Note: the PDK is modified. The flow below ran on ASAP7 with modified .lib files, in which the cells' delays, pin capacitances and power were randomly rescaled. The results are therefore not those of the original ASAP7. The other PDK files (.lef, .gds, wire RC) are unchanged.

File: config.mk
export PLATFORM = asap7
export DESIGN_NAME = tank_key_ctrl
export DESIGN_NICKNAME = d
export VERILOG_FILES = /design/src/rtl/tank_key_ctrl.sv
export SDC_FILE = /design/constraint.sdc
export NUM_CORES = 1
export LEC_CHECK = 0
export ABC_CLOCK_PERIOD_IN_PS = 1280
export CORE_UTILIZATION = 25
export CORNER = TC
export CTS_CLUSTER_DIAMETER = 10
export CTS_CLUSTER_SIZE = 14
export DETAILED_ROUTE_END_ITERATION = 6
export DONT_BUFFER_PORTS = 1
export SLEW_MARGIN = 5
export SYNTH_ARGS = -nofsm -noshare
export SYNTH_HDL_FRONTEND = slang
export SYNTH_SLANG_ARGS = --single-unit
export TC_NLDM_LIB_FILES = /design/modified/asap7sc7p5t_AO_RVT_TT_nldm_211120.lib /design/modified/asap7sc7p5t_INVBUF_RVT_TT_nldm_220122.lib /design/modified/asap7sc7p5t_OA_RVT_TT_nldm_211120.lib /design/modified/asap7sc7p5t_SIMPLE_RVT_TT_nldm_211120.lib /design/modified/asap7sc7p5t_SEQ_RVT_TT_nldm_220123.lib
File: constraint.sdc
# times in ps, capacitances in fF
create_clock -name clk_100mhz -period 1280 [get_ports clk_100mhz]
set_clock_uncertainty 5 [all_clocks]
set_input_delay 128 -clock clk_100mhz [delete_from_list [all_inputs] [get_ports clk_100mhz]]
set_output_delay 128 -clock clk_100mhz [all_outputs]
set_load 2 [all_outputs]
File: src/rtl/tank_key_ctrl.sv
// Keyboard command controller for the two-player tank game: splits the shared keystroke
// stream into per-player move/fire pulses and owns the pause and restart controls.
module tank_key_ctrl #(
    parameter int unsigned MOVE_DIV      = 2_500_000,
    parameter int unsigned FIRE_COOLDOWN = 50_000_000
) (
    input  logic       clk_100mhz,
    input  logic       clrn,
    input  logic       press,
    input  logic [7:0] ascii,
    output logic [1:0] p1_dir,
    output logic [1:0] p2_dir,
    output logic       p1_move,
    output logic       p2_move,
    output logic       p1_fire,
    output logic       p2_fire,
    output logic       paused,
    output logic       game_rst
);

    localparam int unsigned MoveW = $clog2(MOVE_DIV);
    localparam int unsigned CoolW = $clog2(FIRE_COOLDOWN + 1);
    localparam logic [MoveW-1:0] MoveLast = MoveW'(MOVE_DIV - 1);
    localparam logic [CoolW-1:0] CoolInit = CoolW'(FIRE_COOLDOWN);

    localparam logic [7:0] KeyPause   = 8'h70;
    localparam logic [7:0] KeyRestart = 8'h72;

    logic [8:0] r_s0;
    logic [8:0] r_s1;
    logic       r_paused;
    logic       r_game_rst;

    logic       w_event;
    logic       w_make;
    logic [7:0] w_code;
    logic       w_restart;
    logic       w_pause_tgl;

    // Typematic repeats leave s0 unchanged, so they never register as events.
    assign w_event     = (r_s0 != r_s1) && (r_s0[7:0] != 8'h00);
    assign w_make      = r_s0[8];
    assign w_code      = r_s0[7:0];
    assign w_restart   = w_event && w_make && (w_code == KeyRestart);
    assign w_pause_tgl = w_event && w_make && (w_code == KeyPause);

    function automatic logic [1:0] prio_dir(input logic [3:0] held);
        if (held[0]) begin
            return 2'd0;
        end else if (held[1]) begin
            return 2'd1;
        end else if (held[2]) begin
            return 2'd2;
        end else begin
            return 2'd3;
        end
    endfunction

    always_ff @(posedge clk_100mhz or negedge clrn) begin
        if (!clrn) begin
            r_s0 <= '0;
            r_s1 <= '0;
        end else begin
            r_s0 <= {press, ascii};
            r_s1 <= r_s0;
        end
    end

    always_ff @(posedge clk_100mhz or negedge clrn) begin
        if (!clrn) begin
            r_paused   <= 1'b0;
            r_game_rst <= 1'b0;
        end else if (w_restart) begin
            r_paused   <= 1'b0;
            r_game_rst <= 1'b1;
        end else begin
            r_game_rst <= 1'b0;
            if (w_pause_tgl) begin
                r_paused <= ~r_paused;
            end
        end
    end

    assign paused   = r_paused;
    assign game_rst = r_game_rst;

    for (genvar gp = 0; gp < 2; gp++) begin : g_player
        localparam logic [7:0] KeyUp    = (gp == 0) ? 8'h77 : 8'h69;
        localparam logic [7:0] KeyDown  = (gp == 0) ? 8'h73 : 8'h6B;
        localparam logic [7:0] KeyLeft  = (gp == 0) ? 8'h61 : 8'h6A;
        localparam logic [7:0] KeyRight = (gp == 0) ? 8'h64 : 8'h6C;
        localparam logic [7:0] KeyFire  = (gp == 0) ? 8'h20 : 8'h0D;

        logic [3:0]       r_held_dir;
        logic             r_held_fire;
        logic [1:0]       r_dir;
        logic [MoveW-1:0] r_cnt;
        logic [CoolW-1:0] r_cool;
        logic             r_move;
        logic             r_fire;

        logic [3:0]       w_held_dir_nx;
        logic             w_held_fire_nx;
        logic [1:0]       w_dir_nx;
        logic [MoveW-1:0] w_cnt_nx;
        logic [CoolW-1:0] w_cool_nx;
        logic             w_move_nx;
        logic             w_fire_nx;
        logic             w_is_dir;
        logic             w_is_fire;
        logic [1:0]       w_key_dir;

        always_comb begin
            w_is_dir  = 1'b0;
            w_is_fire = 1'b0;
            w_key_dir = 2'd0;
            if (w_event) begin
                if (w_code == KeyUp) begin
                    w_is_dir  = 1'b1;
                    w_key_dir = 2'd0;
                end else if (w_code == KeyDown) begin
                    w_is_dir  = 1'b1;
                    w_key_dir = 2'd1;
                end else if (w_code == KeyLeft) begin
                    w_is_dir  = 1'b1;
                    w_key_dir = 2'd2;
                end else if (w_code == KeyRight) begin
                    w_is_dir  = 1'b1;
                    w_key_dir = 2'd3;
                end else if (w_code == KeyFire) begin
                    w_is_fire = 1'b1;
                end
            end
        end

        always_comb begin
            w_held_dir_nx  = r_held_dir;
            w_held_fire_nx = r_held_fire;
            w_dir_nx       = r_dir;
            w_cnt_nx       = r_cnt;
            w_move_nx      = 1'b0;
            w_fire_nx      = 1'b0;
            w_cool_nx      = (r_cool != '0) ? r_cool - CoolW'(1) : r_cool;

            if (w_is_dir) begin
                w_held_dir_nx[w_key_dir] = w_make;
            end
            if (w_is_fire) begin
                w_held_fire_nx = w_make;
            end

            if (w_is_dir && w_make) begin
                w_dir_nx  = w_key_dir;
                w_cnt_nx  = '0;
                w_move_nx = ~r_paused;
            end else if (w_held_dir_nx == 4'b0000) begin
                w_cnt_nx = '0;
            end else begin
                // Releasing the facing key falls back to another held key without a pulse.
                if (w_is_dir && (r_dir == w_key_dir)) begin
                    w_dir_nx = prio_dir(w_held_dir_nx);
                end
                if (!r_paused) begin
                    if (r_cnt == MoveLast) begin
                        w_cnt_nx  = '0;
                        w_move_nx = 1'b1;
                    end else begin
                        w_cnt_nx = r_cnt + MoveW'(1);
                    end
                end
            end

            if (w_is_fire && w_make && (r_cool == '0) && !r_paused) begin
                w_fire_nx = 1'b1;
                w_cool_nx = CoolInit;
            end
        end

        always_ff @(posedge clk_100mhz or negedge clrn) begin
            if (!clrn) begin
                r_held_dir  <= '0;
                r_held_fire <= 1'b0;
                r_dir       <= 2'd0;
                r_cnt       <= '0;
                r_cool      <= '0;
                r_move      <= 1'b0;
                r_fire      <= 1'b0;
            end else if (w_restart) begin
                r_held_dir  <= '0;
                r_held_fire <= 1'b0;
                r_dir       <= 2'd0;
                r_cnt       <= '0;
                r_cool      <= '0;
                r_move      <= 1'b0;
                r_fire      <= 1'b0;
            end else begin
                r_held_dir  <= w_held_dir_nx;
                r_held_fire <= w_held_fire_nx;
                r_dir       <= w_dir_nx;
                r_cnt       <= w_cnt_nx;
                r_cool      <= w_cool_nx;
                r_move      <= w_move_nx;
                r_fire      <= w_fire_nx;
            end
        end

        if (gp == 0) begin : g_out1
            assign p1_dir  = r_dir;
            assign p1_move = r_move;
            assign p1_fire = r_fire;
        end else begin : g_out2
            assign p2_dir  = r_dir;
            assign p2_move = r_move;
            assign p2_fire = r_fire;
        end
    end

endmodule

File: asap7_excerpts/config.mk
# Excerpt of asap7/config.mk
# The design's config.mk overrides what is set with ?=.
export DONT_USE_CELLS          = *x1p*_ASAP7* *xp*_ASAP7*
export DONT_USE_CELLS          += SDF* ICG*
export IO_PLACER_H             ?= M4
export IO_PLACER_V             ?= M5
export MIN_ROUTING_LAYER       ?= M2
export MIN_CLK_ROUTING_LAYER   ?= M4
export MAX_ROUTING_LAYER       ?= M7
File: asap7_excerpts/tech.lef
# Excerpt of asap7/lef/asap7_tech_1x_201209.lef
LAYER M1
  TYPE ROUTING ;
  DIRECTION VERTICAL ;
  PITCH 0.036 ;
  WIDTH 0.018 ;
END M1
LAYER M2
  TYPE ROUTING ;
  DIRECTION HORIZONTAL ;
  WIDTH 0.018 ;
  PITCH 0.045 0.036 ;
END M2
LAYER M3
  TYPE ROUTING ;
  DIRECTION VERTICAL ;
  PITCH 0.036 ;
  WIDTH 0.018 ;
END M3
LAYER M4
  TYPE ROUTING ;
  DIRECTION HORIZONTAL ;
  PITCH 0.048 ;
  WIDTH 0.024 ;
END M4
LAYER M5
  TYPE ROUTING ;
  DIRECTION VERTICAL ;
  PITCH 0.048 ;
  WIDTH 0.024 ;
END M5
LAYER M6
  TYPE ROUTING ;
  DIRECTION HORIZONTAL ;
  PITCH 0.064 ;
  WIDTH 0.032 ;
END M6
LAYER M7
  TYPE ROUTING ;
  DIRECTION VERTICAL ;
  PITCH 0.064 ;
  WIDTH 0.032 ;
  TYPE ROUTING ;
  DIRECTION VERTICAL ;
END M7
# Excerpt of asap7/lef/asap7sc7p5t_28_R_1x_220121a.lef
SITE asap7sc7p5t
  CLASS CORE ;
  SIZE 0.054 BY 0.270 ;
END asap7sc7p5t
File: asap7_excerpts/setRC.tcl
# Excerpt of asap7/setRC.tcl
# Resistance in kohm and capacitance in fF, per um of wire. Final timing uses extracted values instead.
set_layer_rc -layer M2 -resistance 4.62311E-02 -capacitance 1.84542E-01
set_layer_rc -layer M3 -resistance 3.63251E-02 -capacitance 1.53955E-01
set_layer_rc -layer M4 -resistance 2.03083E-02 -capacitance 1.89434E-01
set_layer_rc -layer M5 -resistance 1.93005E-02 -capacitance 1.71593E-01
set_layer_rc -layer M6 -resistance 1.18619E-02 -capacitance 1.76146E-01
set_layer_rc -layer M7 -resistance 1.25311E-02 -capacitance 1.47030E-01
set_wire_rc -signal -resistance 3.23151E-02 -capacitance 1.73323E-01
set_wire_rc -clock -resistance 5.13971E-02 -capacitance 1.44549E-01
File: asap7_excerpts/modified/cells.lib
/* Modified .lib (not the original ASAP7 values) */
/* An excerpt, not the whole library; the values are the modified ones that the flow read. It holds,
   for a selection of cell families, the type with the most total area after synthesis of the first
   run. It also covers part of the worst setup path after synthesis of the first run. Delay tables
   are given for some arcs of that path, cut to the rows and columns near its slews and loads. Where
   several tables fit an arc's edges, the slowest sets its delay; tables that set no delay on this
   path are left out. The other tables are samples, cut to their first index points. All files have
   the units and conditions of the first. Other cells, attributes and tables are omitted. */
/* /design/modified/asap7sc7p5t_AO_RVT_TT_nldm_211120.lib (modified) */
library (asap7sc7p5t_AO_RVT_TT_nldm_211120) {
  delay_model : table_lookup;
  capacitive_load_unit (1,ff);
  leakage_power_unit : "1pW";
  time_unit : "1ps";
  voltage_unit : "1V";
  input_threshold_pct_fall : 50;
  input_threshold_pct_rise : 50;
  nom_voltage : 0.7;
  output_threshold_pct_fall : 50;
  output_threshold_pct_rise : 50;
  slew_lower_threshold_pct_fall : 10;
  slew_lower_threshold_pct_rise : 10;
  slew_upper_threshold_pct_fall : 90;
  slew_upper_threshold_pct_rise : 90;
  lu_table_template (delay_template_7x7_x1) {
    variable_1 : input_net_transition;
    variable_2 : total_output_net_capacitance;
  }
  cell (AO21x1_ASAP7_75t_R) {
    area : 0.08748;
    leakage_power () {
      value : 151.666;
    }
    pin (Y) {
      direction : output;
      function : "(A1 * A2) + (B)";
      timing () {
        related_pin : "A1";
        timing_sense : positive_unate;
        timing_type : combinational;
        cell_rise (delay_template_7x7_x1) {
          index_1 ("5, 10, 20");
          index_2 ("0.72, 1.44");
          values ( \
            "20.1942, 24.1578", \
            "21.536, 25.4977", \
            "24.0008, 27.9667" \
          );
        }
      }
    }
    pin (A1) {
      direction : input;
      capacitance : 0.633868;
      rise_capacitance : 0.633868;
      fall_capacitance : 0.624126;
    }
    pin (A2) {
      direction : input;
      capacitance : 0.649823;
      rise_capacitance : 0.649823;
      fall_capacitance : 0.649355;
    }
    pin (B) {
      direction : input;
      capacitance : 0.65064;
      rise_capacitance : 0.643541;
      fall_capacitance : 0.65064;
    }
  }
}
/* /design/modified/asap7sc7p5t_INVBUF_RVT_TT_nldm_220122.lib (modified) */
library (asap7sc7p5t_INVBUF_RVT_TT_nldm_211120) {
  lu_table_template (delay_template_7x7_x1) {
    variable_1 : input_net_transition;
    variable_2 : total_output_net_capacitance;
  }
  cell (BUFx2_ASAP7_75t_R) {
    area : 0.0729;
    leakage_power () {
      value : 216.917;
    }
    pin (Y) {
      direction : output;
      function : "A";
      timing () {
        related_pin : "A";
        timing_sense : positive_unate;
        timing_type : combinational;
        cell_fall (delay_template_7x7_x1) {
          index_1 ("20, 40, 80");
          index_2 ("2.88, 5.76, 11.52");
          values ( \
            "36.2058, 43.2209, 56.4249", \
            "45.1192, 52.2527, 65.3716", \
            "57.4353, 64.9361, 78.1966" \
          );
        }
      }
    }
    pin (A) {
      direction : input;
      capacitance : 0.443452;
      rise_capacitance : 0.443452;
      fall_capacitance : 0.443411;
    }
  }
  cell (INVx1_ASAP7_75t_R) {
    area : 0.04374;
    leakage_power () {
      value : 84.9236;
    }
    pin (Y) {
      direction : output;
      function : "!A";
      timing () {
        related_pin : "A";
        timing_sense : negative_unate;
        timing_type : combinational;
        cell_rise (delay_template_7x7_x1) {
          index_1 ("5, 10, 20");
          index_2 ("0.72, 1.44");
          values ( \
            "8.56487, 12.2032", \
            "10.7872, 14.4037", \
            "14.3756, 18.9331" \
          );
        }
      }
    }
    pin (A) {
      direction : input;
      capacitance : 0.526939;
      rise_capacitance : 0.526939;
      fall_capacitance : 0.5267;
    }
  }
}
/* /design/modified/asap7sc7p5t_OA_RVT_TT_nldm_211120.lib (modified) */
library (asap7sc7p5t_OA_RVT_TT_nldm_211120) {
  lu_table_template (delay_template_7x7_x1) {
    variable_1 : input_net_transition;
    variable_2 : total_output_net_capacitance;
  }
  power_lut_template (power_template_7x7_x1) {
    variable_1 : input_transition_time;
    variable_2 : total_output_net_capacitance;
  }
  cell (OA21x2_ASAP7_75t_R) {
    area : 0.10206;
    leakage_power () {
      value : 304.076;
    }
    pin (Y) {
      direction : output;
      function : "(A1 * B) + (A2 * B)";
      timing () {
        related_pin : "A1";
        timing_sense : positive_unate;
        timing_type : combinational;
        cell_rise (delay_template_7x7_x1) {
          index_1 ("5, 10, 20");
          index_2 ("1.44, 2.88, 5.76");
          values ( \
            "19.5625, 22.9828, 28.9194", \
            "20.973, 24.391, 30.3202", \
            "24.0431, 27.4092, 33.3489" \
          );
        }
      }
      internal_power () {
        related_pin : "B";
        when : "(!A1 * A2)";
        rise_power (power_template_7x7_x1) {
          index_1 ("5, 10");
          index_2 ("1.44, 2.88, 5.76");
          values ( \
            "0.180214, 0.188922, 0.197758", \
            "0.176372, 0.184818, 0.193879" \
          );
        }
      }
    }
    pin (A1) {
      direction : input;
      capacitance : 0.449294;
      rise_capacitance : 0.443187;
      fall_capacitance : 0.449294;
    }
    pin (A2) {
      direction : input;
      capacitance : 0.473762;
      rise_capacitance : 0.472978;
      fall_capacitance : 0.473762;
    }
    pin (B) {
      direction : input;
      capacitance : 0.46385;
      rise_capacitance : 0.46385;
      fall_capacitance : 0.45774;
    }
  }
}
/* /design/modified/asap7sc7p5t_SIMPLE_RVT_TT_nldm_211120.lib (modified) */
library (asap7sc7p5t_SIMPLE_RVT_TT_nldm_211120) {
  lu_table_template (delay_template_7x7_x1) {
    variable_1 : input_net_transition;
    variable_2 : total_output_net_capacitance;
  }
  power_lut_template (power_template_7x7_x1) {
    variable_1 : input_transition_time;
    variable_2 : total_output_net_capacitance;
  }
  cell (AND3x1_ASAP7_75t_R) {
    area : 0.08748;
    leakage_power () {
      value : 217.642;
    }
    pin (Y) {
      direction : output;
      function : "(A * B * C)";
      internal_power () {
        related_pin : "C";
        rise_power (power_template_7x7_x1) {
          index_1 ("5, 10");
          index_2 ("0.72, 1.44");
          values ( \
            "0.169224, 0.176605", \
            "0.163659, 0.170702" \
          );
        }
      }
    }
    pin (A) {
      direction : input;
      capacitance : 0.583857;
      rise_capacitance : 0.583211;
      fall_capacitance : 0.583857;
    }
    pin (B) {
      direction : input;
      capacitance : 0.547485;
      rise_capacitance : 0.547485;
      fall_capacitance : 0.53569;
    }
    pin (C) {
      direction : input;
      capacitance : 0.546767;
      rise_capacitance : 0.546767;
      fall_capacitance : 0.533884;
    }
  }
  cell (AND4x1_ASAP7_75t_R) {
    area : 0.10206;
    pin (Y) {
      direction : output;
      function : "(A * B * C * D)";
      timing () {
        related_pin : "D";
        timing_sense : positive_unate;
        timing_type : combinational;
        cell_rise (delay_template_7x7_x1) {
          index_1 ("5, 10, 20");
          index_2 ("0.72, 1.44, 2.88");
          values ( \
            "26.9256, 30.7116, 37.0692", \
            "27.7522, 31.5378, 37.8905", \
            "29.1704, 32.9498, 39.2983" \
          );
        }
      }
    }
    pin (A) {
      direction : input;
      capacitance : 0.588674;
      rise_capacitance : 0.587528;
      fall_capacitance : 0.588674;
    }
    pin (B) {
      direction : input;
      capacitance : 0.546996;
      rise_capacitance : 0.546996;
      fall_capacitance : 0.535757;
    }
    pin (C) {
      direction : input;
      capacitance : 0.543811;
      rise_capacitance : 0.543811;
      fall_capacitance : 0.530729;
    }
    pin (D) {
      direction : input;
      capacitance : 0.562101;
      rise_capacitance : 0.562101;
      fall_capacitance : 0.549254;
    }
  }
  cell (NAND2x1_ASAP7_75t_R) {
    area : 0.08748;
    leakage_power () {
      value : 161.487;
    }
    pin (Y) {
      direction : output;
      function : "(!A) + (!B)";
      timing () {
        related_pin : "A";
        timing_sense : negative_unate;
        timing_type : combinational;
        cell_rise (delay_template_7x7_x1) {
          index_1 ("5, 10");
          index_2 ("0.72, 1.44, 2.88");
          values ( \
            "9.54693, 12.274, 17.593", \
            "11.1251, 13.9417, 19.2429" \
          );
        }
      }
    }
    pin (A) {
      direction : input;
      capacitance : 0.871361;
      rise_capacitance : 0.871361;
      fall_capacitance : 0.839494;
    }
    pin (B) {
      direction : input;
      capacitance : 0.871491;
      rise_capacitance : 0.870182;
      fall_capacitance : 0.871491;
    }
  }
  cell (NOR2x1_ASAP7_75t_R) {
    area : 0.08748;
    leakage_power () {
      value : 111.605;
    }
    pin (Y) {
      direction : output;
      function : "(!A * !B)";
      timing () {
        related_pin : "A";
        timing_sense : negative_unate;
        timing_type : combinational;
        cell_rise (delay_template_7x7_x1) {
          index_1 ("5, 10, 20");
          index_2 ("0.72, 1.44");
          values ( \
            "9.02126, 11.7484", \
            "10.4828, 13.2314", \
            "12.8032, 15.8618" \
          );
        }
      }
    }
    pin (A) {
      direction : input;
      capacitance : 1.15156;
      rise_capacitance : 1.1083;
      fall_capacitance : 1.15156;
    }
    pin (B) {
      direction : input;
      capacitance : 1.16976;
      rise_capacitance : 1.16976;
      fall_capacitance : 1.16692;
    }
  }
  cell (OR2x2_ASAP7_75t_R) {
    area : 0.08748;
    pin (Y) {
      direction : output;
      function : "(A) + (B)";
      timing () {
        related_pin : "B";
        timing_sense : positive_unate;
        timing_type : combinational;
        cell_fall (delay_template_7x7_x1) {
          index_1 ("10, 20, 40");
          index_2 ("2.88, 5.76");
          values ( \
            "28.8986, 34.8777", \
            "32.2834, 38.2676", \
            "38.579, 44.5936" \
          );
        }
      }
    }
    pin (A) {
      direction : input;
      capacitance : 0.557389;
      rise_capacitance : 0.545004;
      fall_capacitance : 0.557389;
    }
    pin (B) {
      direction : input;
      capacitance : 0.57284;
      rise_capacitance : 0.57284;
      fall_capacitance : 0.571515;
    }
  }
  cell (OR3x1_ASAP7_75t_R) {
    area : 0.08748;
    leakage_power () {
      value : 200.537;
    }
    pin (Y) {
      direction : output;
      function : "(A) + (B) + (C)";
    }
    pin (A) {
      direction : input;
      capacitance : 0.65066;
      rise_capacitance : 0.65066;
      fall_capacitance : 0.648353;
    }
    pin (B) {
      direction : input;
      capacitance : 0.608368;
      rise_capacitance : 0.595917;
      fall_capacitance : 0.608368;
    }
    pin (C) {
      direction : input;
      capacitance : 0.608683;
      rise_capacitance : 0.59507;
      fall_capacitance : 0.608683;
    }
  }
  cell (OR5x1_ASAP7_75t_R) {
    area : 0.11664;
    pin (Y) {
      direction : output;
      function : "(A) + (B) + (C) + (D) + (E)";
      timing () {
        related_pin : "E";
        timing_sense : positive_unate;
        timing_type : combinational;
        cell_fall (delay_template_7x7_x1) {
          index_1 ("20, 40");
          index_2 ("0.72, 1.44, 2.88, 5.76");
          values ( \
            "50.8355, 55.5879, 63.2318, 75.6841", \
            "54.2277, 58.9945, 66.6275, 79.0782" \
          );
        }
      }
    }
    pin (A) {
      direction : input;
      capacitance : 0.568327;
      rise_capacitance : 0.568327;
      fall_capacitance : 0.566827;
    }
    pin (B) {
      direction : input;
      capacitance : 0.516634;
      rise_capacitance : 0.503972;
      fall_capacitance : 0.516634;
    }
    pin (C) {
      direction : input;
      capacitance : 0.514807;
      rise_capacitance : 0.501781;
      fall_capacitance : 0.514807;
    }
    pin (D) {
      direction : input;
      capacitance : 0.5155;
      rise_capacitance : 0.502745;
      fall_capacitance : 0.5155;
    }
    pin (E) {
      direction : input;
      capacitance : 0.556538;
      rise_capacitance : 0.54286;
      fall_capacitance : 0.556538;
    }
  }
  cell (TIEHIx1_ASAP7_75t_R) {
    area : 0.04374;
    leakage_power () {
      value : 1.06974;
    }
    pin (H) {
      direction : output;
      function : "1";
    }
  }
  cell (XNOR2x2_ASAP7_75t_R) {
    area : 0.16038;
    leakage_power () {
      value : 428.132;
    }
    pin (Y) {
      direction : output;
      function : "(A * B) + (!A * !B)";
    }
    pin (A) {
      direction : input;
      capacitance : 0.894843;
      rise_capacitance : 0.890922;
      fall_capacitance : 0.894843;
    }
    pin (B) {
      direction : input;
      capacitance : 0.86512;
      rise_capacitance : 0.86512;
      fall_capacitance : 0.768908;
    }
  }
  cell (XOR2x2_ASAP7_75t_R) {
    area : 0.16038;
    pin (Y) {
      direction : output;
      function : "(A * !B) + (!A * B)";
      timing () {
        related_pin : "B";
        timing_sense : negative_unate;
        timing_type : combinational;
        when : "A";
        cell_rise (delay_template_7x7_x1) {
          index_1 ("5, 10, 20");
          index_2 ("1.44, 2.88");
          values ( \
            "46.8497, 52.3077", \
            "49.3559, 54.8143", \
            "54.3447, 59.8025" \
          );
        }
      }
    }
    pin (A) {
      direction : input;
      capacitance : 0.84717;
      rise_capacitance : 0.772015;
      fall_capacitance : 0.84717;
    }
    pin (B) {
      direction : input;
      capacitance : 0.894269;
      rise_capacitance : 0.894269;
      fall_capacitance : 0.88719;
    }
  }
}
/* /design/modified/asap7sc7p5t_SEQ_RVT_TT_nldm_220123.lib (modified) */
library (asap7sc7p5t_SEQ_RVT_TT_nldm_220123) {
  lu_table_template (delay_template_7x7) {
    variable_1 : input_net_transition;
    variable_2 : total_output_net_capacitance;
  }
  power_lut_template (passive_power_template_7x1) {
    variable_1 : input_transition_time;
  }
  cell (DFFASRHQNx1_ASAP7_75t_R) {
    area : 0.37908;
    leakage_power () {
      value : 450.146;
    }
    pin (QN) {
      direction : output;
      function : "IQN";
      timing () {
        related_pin : "CLK";
        timing_sense : non_unate;
        timing_type : rising_edge;
        cell_fall (delay_template_7x7) {
          index_1 ("5, 10, 20");
          index_2 ("0.72, 1.44, 2.88");
          values ( \
            "57.5479, 63.9463, 73.9377", \
            "59.4306, 65.8437, 75.8399", \
            "63.1237, 69.5386, 79.5368" \
          );
        }
      }
    }
    pin (CLK) {
      direction : input;
      capacitance : 0.416609;
      rise_capacitance : 0.416609;
      fall_capacitance : 0.414986;
      internal_power () {
        when : "(!D * !RESETN * !SETN * !QN)";
        rise_power (passive_power_template_7x1) {
          index_1 ("5, 10");
          values ( \
            "0.272354, 0.26939" \
          );
        }
      }
    }
    pin (D) {
      direction : input;
      capacitance : 0.505511;
      rise_capacitance : 0.505511;
      fall_capacitance : 0.50288;
    }
    pin (RESETN) {
      direction : input;
      capacitance : 0.665811;
      rise_capacitance : 0.665811;
      fall_capacitance : 0.663592;
    }
    pin (SETN) {
      direction : input;
      capacitance : 0.971505;
      rise_capacitance : 0.969516;
      fall_capacitance : 0.971505;
    }
    ff (IQN,IQNN) {
      clear : "!SETN";
      clocked_on : "CLK";
      next_state : "!D";
      preset : "!RESETN";
    }
  }
}
Results with the modified .lib:
# ---- Use of the excerpt's cells after synthesis of the first run
# lib_cell n area_um2
set synth_cells_by_type {}
lappend synth_cells_by_type {DFFASRHQNx1 132 50.039}
lappend synth_cells_by_type {AND3x1 67 5.861}
lappend synth_cells_by_type {AND4x1 49 5.001}
lappend synth_cells_by_type {OA21x2 45 4.593}
lappend synth_cells_by_type {AO21x1 50 4.374}
lappend synth_cells_by_type {XNOR2x2 25 4.010}
lappend synth_cells_by_type {OR3x1 43 3.762}
lappend synth_cells_by_type {NOR2x1 39 3.412}
lappend synth_cells_by_type {INVx1 72 3.149}
lappend synth_cells_by_type {NAND2x1 30 2.624}
lappend synth_cells_by_type {BUFx2 33 2.406}
lappend synth_cells_by_type {XOR2x2 11 1.764}
lappend synth_cells_by_type {OR2x2 15 1.312}
lappend synth_cells_by_type {OR5x1 7 0.816}
lappend synth_cells_by_type {TIEHIx1 1 0.044}
lappend synth_cells_by_type {{types not in the excerpt (22)} 170 19.537}
lappend synth_cells_by_type {total 789 112.703}

# ---- Worst setup path after synthesis of the first run, arc by arc
# No wires, ideal clock.
dict set report synth_launch {
  path_kind {register to register}
  launch_clock_arrival_ps 0.0
}
# lib_cell arc edges input_slew_ps fanout load_cap_fF cell_delay_ps t_out_ps
set synth_path_arcs {}
lappend synth_path_arcs {DFFASRHQNx1 CLK->QN rise->fall 0.0 1 0.44 53.2 53.2}
lappend synth_path_arcs {BUFx2 A->Y fall->fall 20.6 6 4.20 39.7 92.9}
lappend synth_path_arcs {OR5x1 E->Y fall->fall 25.3 5 3.51 66.8 159.7}
lappend synth_path_arcs {OR5x1 E->Y fall->fall 37.6 6 4.34 72.5 232.2}
lappend synth_path_arcs {OR3x1 B->Y fall->fall 43.3 4 2.87 47.9 280.1}
lappend synth_path_arcs {OR5x1 E->Y fall->fall 27.9 4 2.26 61.3 341.4}
lappend synth_path_arcs {OR2x2 B->Y fall->fall 29.0 4 3.02 35.4 376.8}
lappend synth_path_arcs {OR4x1 D->Y fall->fall 17.9 1 0.89 42.1 418.9}
lappend synth_path_arcs {XOR2x2 B->Y fall->rise 16.4 1 0.56 49.2 468.1}
lappend synth_path_arcs {AND4x1 D->Y rise->rise 13.6 1 0.51 27.1 495.2}
dict set report synth_path_end {
  t_arrival_ps 495.2
  t_required_ps 1251.8
  slack_ps 756.6
}

Results with the modified .lib:
==> run summary, run 1 <==
CP most frequent cell = OA211x2
ratio of cells with drive above 1 in the final layout = 21.6%
DR iter-0 viols = 173
run status = complete, no violations
area of the core = 446 µm²
via/cell ratio = 7.23
Final #Nets = 919
asr flop ratio synth = 100%
number of global-route vias before repair = 6855
Crit. End Element = register
final worst setup slack = 578 ps
cell area after layout = 126 µm²
Antenna diodes = 0
Initial Util = 25.3%
GRT Util Overall = 4.90%
synth top area cells = DFFASRHQNx1, AND3x1, AND4x1, OA21x2, AO21x1
CTS sink cnt = 132
largest net degree at the start of global routing = 133
Num CTS Buffers = 17
Slew HR = 53.7%
placed inst area = 120 µm²
Site Rows = 78
WP data arrival = 802 ps
DRT Pass-1 Iters = 4
hold_buf cts = 10
M3 Usage GRT = 9.55%
count of different cell masters after synthesis = 37
fmax = 1.43 GHz
worst endpoint required time = 1380 ps
Die Area = 540 µm²
GRT busiest layer = M2
post-route ant nets = 0
first-pass GRT wire length = 3440 µm
I/O Buffers = 0
average size of a mapped cell = 0.143 µm²
pre-CTS WS = 590 ps
worst slew pin tran = 148 ps
I/O Pins = 21
Max VDD drop = 0.975 mV
Area Overhead vs Synth = 11.4%
post-synth top area share = 44.4%
HPWL Detailed = 1490 µm
Critical Path, Cell by Cell = INVx1 > AO22x1 > NOR3x1 > AO21x1 > OR5x1 > BUFx3 > AND2x2 > OA211x2 > OA211x2 > OA22x2
Yosys reg bits = 132
setup bufs post-CTS = 0
CP max stage delay = 107 ps
maximum clock insertion buffer count = 2
startpoint types = register
leading cell types in the layout, fill and taps excluded = DFFASRHQNx1, TIEHIx1, INVx1
routing usage on M2 = 11.8%
via count = 7781
synthesized instance count = 789
DRC viols = 0
CTS root buf = BUFx4
clock period minus final worst setup slack = 702 ps
Worst Hold Class = input port to register
final setup fails = 0
M4 Use GR = 1.21%
Pwr Density = 3450 nW/µm²
# Max-Cap Violations = 0
Slew Viols, Final = 0
clock slew at reported path FFs = 21 ps
Crit Path Class = register to register
CP max-delay cell = DFFASRHQNx1
CTS H-Tree Depth = 4
setup total negative slack = 0 ps
Hold Vio Cnt, Final = 0
synthesized area = 113 µm²
total wire length = 2150 µm
Die Y = 23.2 µm
CTS tree = done
worst skew pair latency = 113 ps
wire per inst = 2.00 µm
GRT Residual Overflow = 0
GPL Wtd Cong = 0.542
Top Family by Delay on Critical Path = compound AO/OA/AOI/OAI gates
Lkg Pwr = 147 nW
Worst Path Buf+Inv = 2
RSZ-0062 raised after global routing = no
Synthesis Warnings = 1
Die X = 23.2 µm
Synth area leader = DFFASRHQNx1
crit share post-route = 54.8%
Seq/Total Area, Yosys = 44.4%
Final Core Density = 28.2%
maximum fanout along the worst path = 38
Synth Flop Type = DFFASRHQNx1
## registers in the layout (all words and copies together), names as in the netlist
signal and flops:
r_s0 9, p1_dir 2, p2_fire 1, p1_move 1
p2_move 1, g_player.r_held_dir 8, p1_fire 1, r_s1 9
g_player.r_cnt 44, game_rst 1, p2_dir 2, paused 1
g_player.r_cool 52
## path summary, 6_finish.rpt
kind	startpoint	slack, ps	depth (start not counted)	end
min in group asynchronous	clrn	24	1	g_player[1].r_cnt[3]
max in group asynchronous	clrn	1118	2	g_player[0].r_cool[12]
max	r_s0[0]	578	10	g_player[0].r_cnt[8]
min reg2reg	p2_dir[0]	54	1	p2_dir[0]
max reg2reg	r_s0[0]	578	10	g_player[0].r_cnt[8]
min	ascii[5]	12	1	r_s0[5]
## logic make-up after synthesis
| kind of cell | share of synthesized area, % |
|---|---|
| and+or+nand+nor | 28.9 |
| AOI/OAI and AO/OA | 15.3 |
| DFF | 44.4 |
| buffers and inverters | 6.09 |
| xor gates and xnor gates | 5.28 |
| other | 0.0388 |
## per-layer routing
layer	vias to the layer above	wire (µm)
M3	350	1070
M7	-	0
M4	33	141
M1	2920	-
M6	0	0
M2	4478	890
M5	0	51
## per-stage QoR
step                std cells  power, W  hold slack (ps)
finish                   1076  0.000434             12.5
detailed placement       1034  0.000293             53.7
global placement         1034  0.000291             53.2
global route             1076  0.000448             3.36
CTS                      1075  0.000436             5.67
floorplan                 920  0.000288             51.3
## report_power, final
group	internal, W	switching, W	total (W)
clock	0.0000929	0.0000475	0.000140
combinational	0.0000823	0.0000459	0.000128
sequential	0.000133	0.0000319	0.000165
total	0.000308	0.000125	0.000434
## cell type report
| type | instances | area (µm²) |
|---|---|---|
| fillers | 1971 | 320 |
| repair buffers | 14 | 1.41 |
| clock inverters | 9 | 0.889 |
| well taps | 156 | 4.55 |
| multi-input cells | 537 | 55.8 |
| flip-flops and latches | 132 | 50.0 |
| inverters | 74 | 3.27 |
| tie cells | 132 | 5.77 |
| clock buffers | 22 | 3.86 |
## synth_stat cells, drive strengths merged, types with 29 or more instances
master and instances:
DFFASRHQN 132, INV 74, AND3 67, AO21 50, AND4 49, BUF 45, OA21 45, OR3 43
AND2 41, NOR2 39, NAND2 30, AND5 29
No activity file was read; power rests on OpenSTA's default activity.
==> run 2: changes to the inputs <==
--- a/config.mk
+++ b/config.mk
@@ -5,7 +5,8 @@
 export SDC_FILE = /design/constraint.sdc
 export NUM_CORES = 1
 export LEC_CHECK = 0
-export ABC_CLOCK_PERIOD_IN_PS = 1280
+export ABC_AREA = 1
+export ABC_CLOCK_PERIOD_IN_PS = 700
 export CORE_UTILIZATION = 25
 export CORNER = TC
 export CTS_CLUSTER_DIAMETER = 10
==> constraint.sdc (replaced) <==
# times in ps, capacitances in fF
create_clock -name clk_100mhz -period 700 [get_ports clk_100mhz]
set_clock_uncertainty 5 [all_clocks]
set_input_delay 70 -clock clk_100mhz [delete_from_list [all_inputs] [get_ports clk_100mhz]]
set_output_delay 70 -clock clk_100mhz [all_outputs]
set_load 2 [all_outputs]
Results with the modified .lib:
==> run summary, run 2 <==
startpoint types = register
Crit. End Element = register
Initial Util = 25.2%
first-pass GRT wire length = 3690 µm
Total Power = 0.000896 W
Die Area = 604 µm²
ratio of cells with drive above 1 in the final layout = 21.0%
DR iter-0 viols = 166
Yosys reg bits = 132
synthesized area = 127 µm²
GRT Residual Overflow = 0
worst endpoint required time = 788 ps
Antenna diodes = 0
Pwr Density = 6270 nW/µm²
Die Y = 24.6 µm
# Max-Cap Violations = 0
CTS root buf = BUFx8
via/cell ratio = 6.46
Synthesis Warnings = 1
fmax = 1.86 GHz
wire per inst = 1.82 µm
post-route ant nets = 0
worst skew pair latency = 104 ps
Biggest register = g_player.r_cool
final setup fails = 0
area of the core = 505 µm²
Synth area leader = DFFASRHQNx1
max reg flops = 52
CTS tree = done
HPWL Detailed = 1630 µm
via count = 8065
GRT Util Overall = 4.73%
setup total negative slack = 0 ps
CTS H-Tree Depth = 4
DRC viols = 0
total wire length = 2270 µm
synth top area cells = DFFASRHQNx1, NAND2x1, NOR2x1, OAI21x1, NAND3x1
Max VDD drop = 2.48 mV
post-synth top area share = 39.3%
Worst Hold Class = input port to async pin
Slew HR = 9.46%
leading cell types in the layout, fill and taps excluded = DFFASRHQNx1, TIEHIx1, INVx1
I/O Pins = 21
DRT Pass-1 Iters = 3
clock slew at reported path FFs = 17 ps
Fillers = 2238
CTS sink cnt = 132
Crit Path Class = register to register
multi-input logic area = 67.4 µm²
clock period minus final worst setup slack = 537 ps
Site Rows = 83
number of global-route vias before repair = 7518
asr flop ratio synth = 100%
Register Area = 50.0 µm²
maximum clock insertion buffer count = 2
Hold Vio Cnt, Final = 6
top flop regs = g_player.r_cool: 52 flops, g_player.r_cnt: 44 flops
GPL Wtd Cong = 0.535
largest net degree at the start of global routing = 133
average size of a mapped cell = 0.138 µm²
count of different cell masters after synthesis = 38
Num CTS Buffers = 17
failing checks = negative hold slack
Final #Nets = 1082
synthesized instance count = 923
Die X = 24.6 µm
Synth Flop Type = DFFASRHQNx1
run status = complete, but fails checks
RSZ-0062 raised after global routing = no
top-count cell post-synth = DFFASRHQNx1
worst slew pin tran = 290 ps
Post-synth top cells = DFFASRHQNx1, INVx1, NAND2x1
WP data arrival = 625 ps
Lkg Pwr = 173 nW
Area Overhead vs Synth = 12.2%
maximum fanout along the worst path = 11
Slew Viols, Final = 0
Seq/Total Area, Yosys = 39.3%
WHS = -4.87 ps
I/O Buffers = 0
crit share post-route = 76.7%
run 2: cell types whose count changed after synthesis, moves of 14 or more:
cell / before / now
NAND2x1: 30 / 108
NOR2x1: 39 / 104
OAI21x1: 9 / 59
INVx1: 72 / 119
NAND3x1: 1 / 42
OA21x2: 45 / 8
OR3x1: 43 / 8
XOR2x2: 11 / 41
AND4x1: 49 / 23
NAND2x2: 0 / 23
AND5x1: 29 / 9
AO21x1: 50 / 32
XNOR2x2: 25 / 9
BUFx2: 33 / 19
run 2: stage by stage:
stage	area, µm²	worst slack [ps]	cells	hold slack [ps]	util, %
5_1_grt	143	136	1249	1.54	28.3
2_1_floorplan	133	269	1054	41.7	-
6_report	143	163	1249	-4.87	28.3
4_1_cts	143	163	1249	1.75	28.3
3_3_place_gp	134	177	1190	53.6	26.6
3_5_place_dp	134	167	1190	53.6	26.6
run 2: cell type report:
| type | instances | share of cell area (%) |
|---|---|---|
| tap | 166 | 3.39 |
| multi-input combinational | 625 | 47.2 |
| inverter | 133 | 4.30 |
| sequential | 132 | 35.0 |
| tie | 132 | 4.04 |
| timing repair buffer | 30 | 1.62 |
| clock buffer | 20 | 3.90 |
| clock inverter | 11 | 0.521 |
run 2: what timing repair did:
item / in CTS / in global routing
setup buffers: 0 / 0
hold buffers: 28 / 0
endpoints found under the hold margin: 141 / 0
endpoints found under the setup margin: 0 / 0
run 2: routing by layer:
layer  vias to the layer above  GRT usage (%)  wire, µm  part of all wire (%)
M4                          42           1.51       147                   6.5
M6                           0              0         0                     0
M3                         287           9.52      1150                    51
M1                        3131              -         -                     -
M5                           0           1.14        34                   1.5
M7                           -              0         0                     0
M2                        4605           10.9       941                    41
run 2: worst max-delay path: stages, from the launching register on:
cell and delay [ps]:
DFFASRHQNx1 109, AND2x2 34, OAI22x1 12, NOR2x1 19, INVx2 11, OAI21x1 60, INVx2 55, NAND2x1 22
OAI21x1 12, OAI21x1 14, NAND2x1 23, OAI21x1 51, INVx3 50, NAND3x1 29, NAND2x2 10
run 2: kinds of logic after synthesis:
logic type	Yosys count	share of synthesized area (%)
XOR/XNOR	50	6.30
other	1	0.0343
flip-flops	132	39.3
buffers and inverters	165	7.74
AND/OR/NAND/NOR	444	35.2
AO/OA/AOI/OAI	131	11.4
run 2: final timing paths:
check                                                from                         to  slack, ps  cells past startpoint
worst max-delay path                              r_s0[8]       g_player[0].r_cnt[9]        163                     14
worst min-delay path                                 clrn      g_player[1].r_cnt[20]         -5                      1
worst max register to register                    r_s0[8]       g_player[0].r_cnt[9]        163                     14
worst min register to register  g_player[1].r_held_dir[3]  g_player[1].r_held_dir[3]         64                      3
max in group asynchronous                            clrn                    r_s1[4]        610                      1
min in group clk_100mhz                          ascii[7]                    r_s0[7]         13                      3
run 2: report_power, final:
part           switching (W)  total [W]  internal, W
clock              0.0000932   0.000340     0.000247
combinational       0.000113   0.000262     0.000148
sequential         0.0000480   0.000295     0.000247
total               0.000254   0.000896     0.000642
